[src/rtl/fft_frame_loader.sv]
// Byte-serial frame loader for the 8-point FFT/IFFT core: assembles 32 bytes into held
// parallel sample outputs and times the core latency. Optional FRAME_CHECKSUM_EN adds an XOR check byte.
module fft_frame_loader #(
    parameter int NPTS        = 8,
    parameter int DATA_W      = 16,
    parameter int FFT_LATENCY = 4
) (
    input  logic                     clk,
    input  logic                     reset,
    input  logic [7:0]               in_data,
    input  logic                     in_valid,
    output logic                     in_ready,
    input  logic                     mode_in,
    output logic [NPTS*DATA_W-1:0]   xr_flat,
    output logic [NPTS*DATA_W-1:0]   xi_flat,
    output logic                     mode_out,
    output logic                     frame_valid,
    output logic                     result_valid,
    output logic                     frame_err
);

    localparam int FRAME_BYTES = (NPTS * DATA_W * 2) / 8;
    localparam int BUF_W       = FRAME_BYTES * 8;
    localparam int CNT_W       = $clog2(FRAME_BYTES);
    localparam int LAT_W       = $clog2(FFT_LATENCY + 1);
    localparam logic [CNT_W-1:0] LAST_BYTE = CNT_W'(FRAME_BYTES - 1);
    localparam logic [LAT_W-1:0] LAST_LAT  = LAT_W'(FFT_LATENCY - 1);

    typedef enum logic {
        S_LOAD,
        S_WAIT
    } state_t;

    state_t                   state_q, state_d;
    logic [CNT_W-1:0]         byte_cnt_q, byte_cnt_d;
    logic [BUF_W-1:0]         staging_q, staging_d;
    logic [NPTS*DATA_W-1:0]   xr_q, xr_d;
    logic [NPTS*DATA_W-1:0]   xi_q, xi_d;
    logic                     mode_q, mode_d;
    logic                     frame_valid_q, frame_valid_d;
    logic [LAT_W-1:0]         lat_cnt_q, lat_cnt_d;

    logic                     accept;
    logic                     commit;
    logic [BUF_W-1:0]         commit_buf;

`ifdef FRAME_CHECKSUM_EN
    logic [7:0]               csum_q, csum_d;
    logic                     chk_phase_q, chk_phase_d;
    logic                     frame_err_q, frame_err_d;
`endif

    assign accept = in_valid && (state_q == S_LOAD);

    always_comb begin
        // NOTE: every signal gets a default before any branch; a path that skipped one would infer a latch.
        state_d       = state_q;
        byte_cnt_d    = byte_cnt_q;
        staging_d     = staging_q;
        xr_d          = xr_q;
        xi_d          = xi_q;
        mode_d        = mode_q;
        frame_valid_d = frame_valid_q;
        lat_cnt_d     = lat_cnt_q;
        commit        = 1'b0;
        commit_buf    = staging_q;
`ifdef FRAME_CHECKSUM_EN
        csum_d        = csum_q;
        chk_phase_d   = chk_phase_q;
        frame_err_d   = frame_err_q;
`endif

        unique case (state_q)
            S_LOAD: begin
                if (accept) begin
`ifdef FRAME_CHECKSUM_EN
                    if (chk_phase_q) begin
                        // Check byte: staging already holds all 32 data bytes.
                        chk_phase_d = 1'b0;
                        csum_d      = 8'h00;
                        byte_cnt_d  = '0;
                        if (in_data == csum_q) begin
                            commit = 1'b1;
                        end else begin
                            frame_err_d = 1'b1;
                        end
                    end else begin
                        staging_d[{byte_cnt_q, 3'b000} +: 8] = in_data;
                        csum_d     = csum_q ^ in_data;
                        byte_cnt_d = byte_cnt_q + 1'b1;
                        if (byte_cnt_q == LAST_BYTE) begin
                            chk_phase_d = 1'b1;
                        end
                    end
                    commit_buf = staging_q;
`else
                    staging_d[{byte_cnt_q, 3'b000} +: 8] = in_data;
                    byte_cnt_d = byte_cnt_q + 1'b1;
                    commit     = (byte_cnt_q == LAST_BYTE);
                    // The final byte must reach the outputs in the same edge it is accepted.
                    commit_buf = staging_d;
`endif
                    if (commit) begin
                        for (int k = 0; k < NPTS; k++) begin
                            xr_d[DATA_W*k +: DATA_W] = commit_buf[2*DATA_W*k +: DATA_W];
                            xi_d[DATA_W*k +: DATA_W] = commit_buf[2*DATA_W*k + DATA_W +: DATA_W];
                        end
                        mode_d        = mode_in;
                        frame_valid_d = 1'b1;
                        lat_cnt_d     = '0;
                        state_d       = S_WAIT;
                    end
                end
            end

            S_WAIT: begin
                if (lat_cnt_q == LAST_LAT) begin
                    frame_valid_d = 1'b0;
                    lat_cnt_d     = '0;
                    state_d       = S_LOAD;
                end else begin
                    lat_cnt_d = lat_cnt_q + 1'b1;
                end
            end

            default: state_d = S_LOAD;
        endcase
    end

    // NOTE: the staging buffer is a plain register array, not a RAM, so it can be cleared by reset.
    always_ff @(posedge clk) begin
        if (reset) begin
            state_q       <= S_LOAD;
            byte_cnt_q    <= '0;
            staging_q     <= '0;
            xr_q          <= '0;
            xi_q          <= '0;
            mode_q        <= 1'b0;
            frame_valid_q <= 1'b0;
            lat_cnt_q     <= '0;
        end else begin
            // NOTE: non-blocking assignments so every flop samples pre-edge values.
            state_q       <= state_d;
            byte_cnt_q    <= byte_cnt_d;
            staging_q     <= staging_d;
            xr_q          <= xr_d;
            xi_q          <= xi_d;
            mode_q        <= mode_d;
            frame_valid_q <= frame_valid_d;
            lat_cnt_q     <= lat_cnt_d;
        end
    end

`ifdef FRAME_CHECKSUM_EN
    always_ff @(posedge clk) begin
        if (reset) begin
            csum_q      <= 8'h00;
            chk_phase_q <= 1'b0;
            frame_err_q <= 1'b0;
        end else begin
            csum_q      <= csum_d;
            chk_phase_q <= chk_phase_d;
            frame_err_q <= frame_err_d;
        end
    end

    assign frame_err = frame_err_q;
`else
    assign frame_err = 1'b0;
`endif

    assign in_ready     = (state_q == S_LOAD);
    assign result_valid = (state_q == S_WAIT) && (lat_cnt_q == LAST_LAT);
    assign xr_flat      = xr_q;
    assign xi_flat      = xi_q;
    assign mode_out     = mode_q;
    assign frame_valid  = frame_valid_q;

endmodule

[config.mk]
export PLATFORM = asap7
export DESIGN_NAME = fft_frame_loader
export DESIGN_NICKNAME = d
export VERILOG_FILES = /design/src/rtl/fft_frame_loader.sv
export SDC_FILE = /design/constraint.sdc
export NUM_CORES = 1
export LEC_CHECK = 0
export ABC_AREA = 1
export BUFFER_PORTS_ARGS = -buffer_cell BUFx3_ASAP7_75t_R
export CAP_MARGIN = 20
export CORE_UTILIZATION = 48
export CORNER = BC
export DETAILED_ROUTE_END_ITERATION = 8
export PLACE_DENSITY = 0.69
export SLEW_MARGIN = 15
export SYNTH_ARGS = -nofsm -noshare
export SYNTH_HDL_FRONTEND = slang
export SYNTH_SLANG_ARGS = --single-unit
[constraint.sdc]
# times in ps, capacitances in fF
create_clock -name clk -period 620 [get_ports clk]
set_input_delay 124 -clock clk [delete_from_list [all_inputs] [get_ports clk]]
set_output_delay 124 -clock clk [all_outputs]
set_load 5 [all_outputs]
==> results of run 1 <==
synthesized netlist by cell type (all sizes together):
library cell  instances  area share (%)
TIELO                 1           0.012
DFFHQN              515              41
OA211                 1           0.032
AOI22                44             1.8
OAI22                15            0.60
AOI211               24             1.2
OR5                   7            0.22
AOI21               340              11
INV                 356             4.3
AO21                262             6.3
AND5                  7            0.22
AND3                 27            0.65
OR4                  12            0.34
NOR3                  1           0.044
AND2                 33            0.79
AND4                  2           0.056
NOR2                245             5.9
BUF                 231             4.8
OA21                 83             2.3
OAI21               201             6.4
NAND2               487              12
OR2                   1           0.024
layer usage:
layer / up-vias / track usage [%]
M4: 227 / 2.54
M1: 9454 / -
M6: 0 / 0
M2: 13749 / 27.5
M5: 0 / 1.72
M7: - / 0
M3: 1291 / 23.0
layout make-up:
type	count	area, µm²
clock buffers	41	11.0
clock inverters	8	0.860
fillers	3796	357
inverters	356	15.7
multi-input cells	1792	181
flip-flops and latches	515	150
well taps	253	7.38
tie cells	1	0.0437
repair buffers	296	26.9
stage by stage:
stage | utilization, % | hold slack (ps) | instances | instance area [µm²]
finish | 52.4 | 35.1 | 3262 | 393
floorplan | - | 34.0 | 2895 | 364
CTS | 52.4 | 35.3 | 3261 | 393
global route | 52.4 | 36.6 | 3262 | 393
detailed placement | 50.8 | 35.1 | 3212 | 381
global placement | 50.8 | 34.9 | 3212 | 381
worst paths after layout:
check                        end  depth (start not counted)
setup / recovery  staging_q[181]                          7
hold / removal      xi_flat[122]                          1
setup reg to reg  staging_q[181]                          7
hold reg to reg     xi_flat[122]                          1
where the power goes:
part	total, µW	internal (µW)	switching, µW
Clock	957	506	451
Sequential	1320	1290	25.1
Combinational	271	91.9	179
logic make-up after synthesis:
group,share of synthesized area [%]
AO/OA/AOI/OAI,29.5
AND/OR/NAND/NOR,20.1
buffers and inverters,9.10
flip-flops,41.3
other,0.0120
worst reg2reg max path, stage by stage, from the launching register on:
cell and delay, ps:
DFFHQNx1 78, INVx1 70, OAI21x1 32, NAND2x1 68, NOR2x1 99, AND2x2 49, NOR2x1 15, AOI21x1 9
registers in the layout (all words and copies together) (netlist names):
register and count:
staging_q 248, xi_flat 128, mode_out 1, lat_cnt_q 3, xr_flat 128, frame_valid 1, state_q 1, byte_cnt_q 5
layout by cell type (no fill, tap or decap):
master	Yosys	final
AND2x2	33	32
AND2x6	0	1
AND3x1	27	27
AND4x1	2	2
AND5x1	7	7
AO21x1	262	262
AOI211x1	24	24
AOI21x1	340	340
AOI22x1	44	44
BUFx12	0	3
BUFx16f	0	25
BUFx2	215	4
BUFx24	0	3
BUFx3	8	281
BUFx4f	2	4
BUFx6f	6	14
BUFx8	0	3
CKINVDCx6p67	0	1
DFFHQNx1	515	515
INVx1	351	349
INVx2	5	5
INVx3	0	9
NAND2x1	481	479
NAND2x2	6	8
NOR2x1	242	242
NOR2x2	3	3
NOR3x1	1	1
OA211x2	1	1
OA21x2	83	83
OAI21x1	201	201
OAI22x1	15	15
OR2x2	1	1
OR4x1	12	11
OR4x2	0	1
OR5x1	7	7
TIELOx1	1	1
==> results.json, run 1 <==
{
  "syn_to_final_growth_pct": 7.96,
  "seq_area_frac_synth_pct": 41.3,
  "yosys_warnings": 1,
  "die_w_um": 29.5,
  "cts_resized": 0,
  "firstDrtPassIters": 4,
  "reg2reg_slack_ps": 194,
  "synth.distinct_cells": 28,
  "total_power_uw": 2540,
  "wl_m4_um": 717,
  "yosys_register_bits": 515,
  "crit_fanout": 21,
  "num_io_pins": 273,
  "rows": 101,
  "syn_area_per_cell_um2": 0.126,
  "hold_start": "xi_flat[122]",
  "nets": 3001,
  "port_buffers": 271,
  "critical_path_required_ps": 689,
  "initial_core_util_pct": 48.5,
  "cp_common_cell": "NOR2x1",
  "drc": 0,
  "arrival_ps": 495,
  "cpPeakStageDelay_ps": 96,
  "cts_tree": "built",
  "core_area_um2": 750,
  "place_ws_ps": 186,
  "drt_iter0_markers": 464,
  "h-tree-depth": 1,
  "cts.sinks": 515,
  "syn_area_um2": 364,
  "skew_ps": 8.05,
  "cts_buffers": 27,
  "grt-ovfl-total": 0,
  "cp_num_buf_inv": 1,
  "synth_fp_nets": 2907,
  "end_kind": "flip-flop",
  "grt_pass1_vias": 22278,
  "clkTransAtPathRegs_ps": 17,
  "grt_first_pass_wirelength_um": 12600,
  "peakVddDrop_mv": 4.10,
  "wirelength_um": 8380,
  "finalSetupTns_ps": 0,
  "violations": "max-slew violations",
  "final_max_slew_viol_count": 21,
  "dr_wl_m3_um": 4080,
  "setup_viol": 0,
  "fmax_mhz": 2350,
  "status": "complete, but fails checks",
  "dp_hpwl_um": 5640,
  "wl_per_cell_um": 2.57,
  "cts.path.max_buffers": 3,
  "cts-root-buf": "BUFx8",
  "cap_violations": 0,
  "cp_top_family": "simple AND/OR/NAND/NOR gates",
  "place_congestion": 0.549,
  "timing.final.crit_share_pct": 68.7,
  "worstSetupPathType": "flip-flop to flip-flop",
  "diodes": 0,
  "setup_slack_ps": 194,
  "grt_util_all_layers_pct": 11.3,
  "synthCells": 2895,
  "vias": 24721,
  "routed_via_density": 7.58,
  "min_period_ps": 426,
  "final-hold-violation-count": 0,
  "clock_latency_ps": 76,
  "cts_hold_buffers": 0,
  "cts_setup_buffers": 0,
  "die_area_um2": 872,
  "rsz0062_at_grt": "no",
  "crit_start": "byte_cnt_q[3]",
  "slew_headroom_pct": -1.51,
  "drive_above_1_share_pct": 16.0,
  "slowest_stage": "NOR2x1",
  "grt_max_degree": 137,
  "start_kind": "flip-flop",
  "p_leak_uw": 0.243,
  "hold_path.class": "flip-flop to flip-flop",
  "top_layer": "M5",
  "die_h_um": 29.5,
  "worst_slew_pin_slew_ps": 325,
  "powerDensity_mw_per_mm2": 6470,
  "wl_m2_um": 3370,
  "r2r-start": "byte_cnt_q[3]",
  "ant_nets": 0,
  "path_cells": "INVx1, OAI21x1, NAND2x1, NOR2x1, AND2x2, NOR2x1, AOI21x1"
}
Note: power is estimated with default switching activity, not from simulation.
==> run 2, diff against run 1 <==
==> constraint.sdc (replaced) <==
# times in ps, capacitances in fF
create_clock -name clk -period 396 [get_ports clk]
set_input_delay 79.2 -clock clk [delete_from_list [all_inputs] [get_ports clk]]
set_output_delay 79.2 -clock clk [all_outputs]
set_load 5 [all_outputs]
==> run 2 against run 1 <==
  * The flow now finishes without violations
  * Sequential power up 56%
  * Clock skew increased by 0.92 ps
  * Combinational power grew 58%
  * Die area is the same
  * Worst hold slack got worse by 21 ps
  * Wire length is 0.89% higher
  * Largest cell class unchanged
  * Largest power group unchanged
  * Highest routed layer unchanged
==> results.json, run 2 (synthesized netlist as in run 1, its figures left out) <==
{
  "status": "complete, no violations",
  "slowest_stage": "DFFHQNx1",
  "final_common_cell": "DFFHQNx1",
  "vias": 24878,
  "crit_start": "byte_cnt_q[3]",
  "dpl_cell_area_um2": 381,
  "mostFrequentLayoutCells": "515 x DFFHQNx1, 479 x NAND2x1, 349 x INVx1",
  "seqCellArea_um2": 150,
  "grt_max_degree": 136,
  "cp_common_cell": "NOR2x1",
  "peakVddDrop_mv": 5.82,
  "cts_buffers": 27,
  "port_buffers": 271,
  "num_io_pins": 273,
  "ant_nets": 0,
  "final_max_slew_viol_count": 0,
  "dp_hpwl_um": 5740,
  "finalSetupTns_ps": 0,
  "grt_first_pass_wirelength_um": 12700,
  "place_congestion": 0.563,
  "cap_violations": 0,
  "powerDensity_mw_per_mm2": 10200,
  "cts_resized": 0,
  "grt_util_all_layers_pct": 11.4,
  "cts.sinks": 515,
  "die_w_um": 29.5,
  "rr_worst_depth": 8,
  "drive_above_1_share_pct": 16.3,
  "cts_hold_buffers": 0,
  "cpPeakStageDelay_ps": 74,
  "drc": 0,
  "timing.final.crit_share_pct": 89.6,
  "skew_ps": 8.96,
  "wirelength_um": 8460,
  "routed_via_density": 7.60,
  "cp_top_family": "simple AND/OR/NAND/NOR gates",
  "worst_slew_pin_slew_ps": 258,
  "drt_iter0_markers": 444,
  "final-hold-violation-count": 0,
  "critical_path_required_ps": 464,
  "die_area_um2": 872,
  "clkTransAtPathRegs_ps": 15,
  "cts-root-buf": "BUFx8",
  "min_period_ps": 355,
  "start_kind": "flip-flop",
  "core_area_um2": 750,
  "cp-endpoint": "staging_q[178]",
  "grt-ovfl-total": 0,
  "arrival_ps": 423,
  "placed_cells": 3221,
  "setup_viol": 0,
  "initial_core_util_pct": 48.5,
  "total_power_uw": 4020,
  "grt_pass1_vias": 22451,
  "worstSetupPathType": "flip-flop to flip-flop",
  "regMostFlops": "staging_q",
  "n_fill_cell": 3770,
  "cts_tree": "built",
  "largest_reg_flops": 248,
  "final_cell_area_um2": 394,
  "crit_fanout": 21,
  "reg2reg_slack_ps": 41,
  "fmax_mhz": 2820,
  "hold_path.class": "primary input to flip-flop",
  "nets": 3011,
  "syn_to_final_growth_pct": 8.35,
  "cts_setup_buffers": 0,
  "diodes": 0,
  "stdcell_count": 3272,
  "wl_per_cell_um": 2.59,
  "path_cells": "INVx1, OAI21x1, NAND2x1, BUFx3, NOR2x1, AND2x2, NOR2x1, AOI21x1",
  "slew_headroom_pct": 19.5,
  "worstReg2RegEnd": "staging_q[178]",
  "end_kind": "flip-flop",
  "fin_util_pct": 52.6,
  "h-tree-depth": 1,
  "p_leak_uw": 0.244,
  "r2r-start": "byte_cnt_q[3]",
  "rsz0062_at_grt": "no",
  "clock_latency_ps": 76,
  "die_h_um": 29.5,
  "rows": 101,
  "cp_num_buf_inv": 2,
  "multiInputGateArea_um2": 181,
  "cts.path.max_buffers": 3,
  "firstDrtPassIters": 4,
  "path_depth": 8
}
==> run 2: worst register-to-register path: cells and delay by family (launching register included) <==
family | cells | stage delay [ps]
AND/OR/NAND/NOR | 4 | 154
AO/OA/AOI/OAI | 2 | 37
buffers and inverters | 2 | 84
flip-flops | 1 | 74
==> run 2: final cells by class <==
cell class | count | area share, %
Clock buffer | 38 | 2.79
Timing Repair Buffer | 306 | 7.10
Tap cell | 253 | 1.87
Inverter | 356 | 3.98
Multi-Input combinational cell | 1792 | 45.8
Clock inverter | 11 | 0.307
Tie cell | 1 | 0.0111
Sequential cell | 515 | 38.1
==> run 2: worst min-delay path by stage <==
stage	cells after the start	slack [ps]	from	end
floorplan	1	34	xi_flat[120]	xi_flat[120]
global placement	1	35	xi_flat[126]	xi_flat[126]
detailed placement	1	35	xi_flat[123]	xi_flat[123]
CTS	3	8	mode_in	mode_out
global route	3	8	mode_in	mode_out
finish	3	14	mode_in	mode_out
==> run 2: per-stage QoR <==
stage	hold WS (ps)	setup WS, ps
6_report	14.2	41.0
5_1_grt	8.50	30.1
3_5_place_dp	34.9	42.5
3_3_place_gp	35.1	47.8
2_1_floorplan	34.0	164
4_1_cts	8.24	42.0
==> run 2: metal layers <==
| layer | routed length [µm] | vias up | GRT usage [%] |
|---|---|---|---|
| M1 | - | 9474 | - |
| M3 | 4150 | 1414 | 23.3 |
| M7 | 0 | - | 0 |
| M4 | 768 | 217 | 2.31 |
| M2 | 3320 | 13773 | 27.7 |
| M5 | 219 | 0 | 1.95 |
| M6 | 0 | 0 | 0 |
==> run 2: where the power goes <==
part / internal (µW) / switching (µW) / leakage (µW)
Sequential: 2020 / 36.6 / 0.0842
Combinational: 146 / 282 / 0.148
Clock: 812 / 723 / 0.0118
==> run 3, diff against run 2 <==
--- a/config.mk
+++ b/config.mk
@@ -8,10 +8,13 @@
 export ABC_AREA = 1
 export BUFFER_PORTS_ARGS = -buffer_cell BUFx3_ASAP7_75t_R
 export CAP_MARGIN = 20
-export CORE_UTILIZATION = 48
+export CELL_PAD_IN_SITES_DETAIL_PLACEMENT = 2
+export CELL_PAD_IN_SITES_GLOBAL_PLACEMENT = 2
+export CORE_MARGIN = 1
+export CORE_UTILIZATION = 39
 export CORNER = BC
 export DETAILED_ROUTE_END_ITERATION = 8
-export PLACE_DENSITY = 0.69
+export PLACE_DENSITY_LB_ADDON = 0.1
 export SLEW_MARGIN = 15
 export SYNTH_ARGS = -nofsm -noshare
 export SYNTH_HDL_FRONTEND = slang
==> run 3 against run 2 <==
  * Clock skew up 1.3 ps
  * Worst hold slack worse by 5.6 ps
  * Fmax down 0.54%
  * Critical endpoint is now xi_flat[7]
  * Die area up 21%
  * Clock power about the same
  * Non-clock buffer count up 17
  * Largest cell class unchanged
  * Worst setup slack worse by 1.9 ps
  * Via count up 1.0%
  * Global-route usage down 0.61 points
  * Flip-flop and latch count unchanged
  * Final area up 0.68%
==> results.json, run 3 (synthesized netlist as in run 1, its figures left out) <==
{
  "status": "complete, no violations",
  "final_cell_area_um2": 397,
  "reg2reg_slack_ps": 39,
  "grt_max_degree": 134,
  "hold_path.class": "primary input to flip-flop",
  "core_area_um2": 923,
  "cts_tree": "built",
  "cts_buffers": 29,
  "hold_depth": 3,
  "p_leak_uw": 0.247,
  "die_area_mm2": 0.00106,
  "syn_to_final_growth_pct": 9.08,
  "dp_hpwl_um": 6710,
  "rr_worst_depth": 6,
  "cts_hold_buffers": 0,
  "slew_headroom_pct": 18.7,
  "dpl_cell_area_um2": 384,
  "firstDrtPassIters": 4,
  "drive_above_1_share_pct": 16.8,
  "wl_per_cell_um": 2.94,
  "final_max_slew_viol_count": 0,
  "fmax_mhz": 2800,
  "place_ws_ps": 55.0,
  "wirelength_um": 9760,
  "finalSetupTns_ps": 0,
  "vias": 25131,
  "m3_usage_pct": 22.9,
  "h-tree-depth": 1,
  "port_buffers": 271,
  "crit_start": "byte_cnt_q[2]",
  "powerDensity_mw_per_mm2": 10200,
  "hold_ws_ps": 8.62,
  "critical_path_required_ps": 462,
  "use_m4_pct": 2.01,
  "cts.path.max_buffers": 3,
  "initial_core_util_pct": 39.4,
  "clock_latency_ps": 80,
  "drc": 0,
  "grt_util_all_layers_pct": 10.8,
  "die_w_um": 32.5,
  "drt_iter0_markers": 299,
  "rows": 112,
  "cts_setup_buffers": 0,
  "nets": 3030,
  "die_h_um": 32.5,
  "cts-root-buf": "BUFx8",
  "num_io_pins": 273,
  "peakVddDrop_mv": 5.07,
  "mostFrequentLayoutCells": "515 x DFFHQNx1, 479 x NAND2x1, 349 x INVx1",
  "grt-ovfl-total": 0,
  "place_congestion": 0.558,
  "rsz0062_at_grt": "no",
  "worstSetupPathType": "flip-flop to flip-flop",
  "worst_slew_pin_slew_ps": 260,
  "cts_resized": 0,
  "regMostFlops": "staging_q",
  "final-hold-violation-count": 0,
  "arrival_ps": 423,
  "worstReg2RegEnd": "xi_flat[7]",
  "grt_first_pass_wirelength_um": 14500,
  "n_fill_cell": 5678,
  "end_kind": "flip-flop",
  "setup_viol": 0,
  "r2r-start": "byte_cnt_q[2]",
  "largest_reg_flops": 248,
  "crit_fanout": 49,
  "top_usage_layer": "M2",
  "routed_via_density": 7.57,
  "min_period_ps": 357,
  "clkTransAtPathRegs_ps": 16,
  "grt_pass1_vias": 24473,
  "skew_ps": 10.2,
  "cts.sinks": 515,
  "start_kind": "flip-flop",
  "hold_start": "mode_in",
  "cap_violations": 0,
  "diodes": 0,
  "timing.final.crit_share_pct": 90.1,
  "setup_slack_ps": 39.1,
  "whs_endpoint": "mode_out",
  "use_m2_pct": 25.8,
  "ant_nets": 0,
  "final_common_cell": "DFFHQNx1"
}
run 3: metrics by stage:
step | instances | total power (µW) | utilization, %
finish | 3318 | 4030 | 43.0
floorplan | 2895 | 2500 | -
detailed placement | 3265 | 2560 | 41.6
CTS | 3315 | 4050 | 42.9
global placement | 3265 | 2550 | 41.6
global route | 3318 | 4130 | 43.0
run 3: layout make-up:
class | count | area, µm² | share of cell area, %
multi-input combinational | 1792 | 181 | 45.5
clock inverter | 5 | 1.08 | 0.272
clock buffer | 45 | 11.1 | 2.80
sequential | 515 | 150 | 37.8
tie | 1 | 0.0437 | 0.0110
timing repair buffer | 323 | 29.9 | 7.53
tap | 281 | 8.19 | 2.06
inverter | 356 | 15.7 | 3.96
run 3: worst max path at each step:
stage | slack (ps) | end | cells past startpoint
4_1_cts | 68 | staging_q[207] | 7
3_3_place_gp | 63 | xi_flat[64] | 7
6_report | 39 | xi_flat[7] | 6
5_1_grt | 44 | xi_flat[7] | 7
2_1_floorplan | 164 | xi_flat[96] | 7
3_5_place_dp | 55 | xi_flat[4] | 7
run 3: critical path, cell delays in order (launching register included):
cell	delay (ps)
DFFHQNx1	60
INVx2	43
AND3x1	31
NAND2x2	18
NOR2x2	23
BUFx3	43
AOI211x1	45
run 3: layer usage:
metal	part of all wire (%)	wire (µm)	vias up
M7	0	0	-
M6	0	0	0
M5	1.8	177	0
M4	5.5	532	201
M3	50	4880	870
M2	43	4170	14549
M1	-	-	9511
run 3: power breakdown:
part	internal (µW)	switching, µW	leakage [µW]
Combinational	148	292	0.151
Clock	795	737	0.0114
Sequential	2020	37.5	0.0842
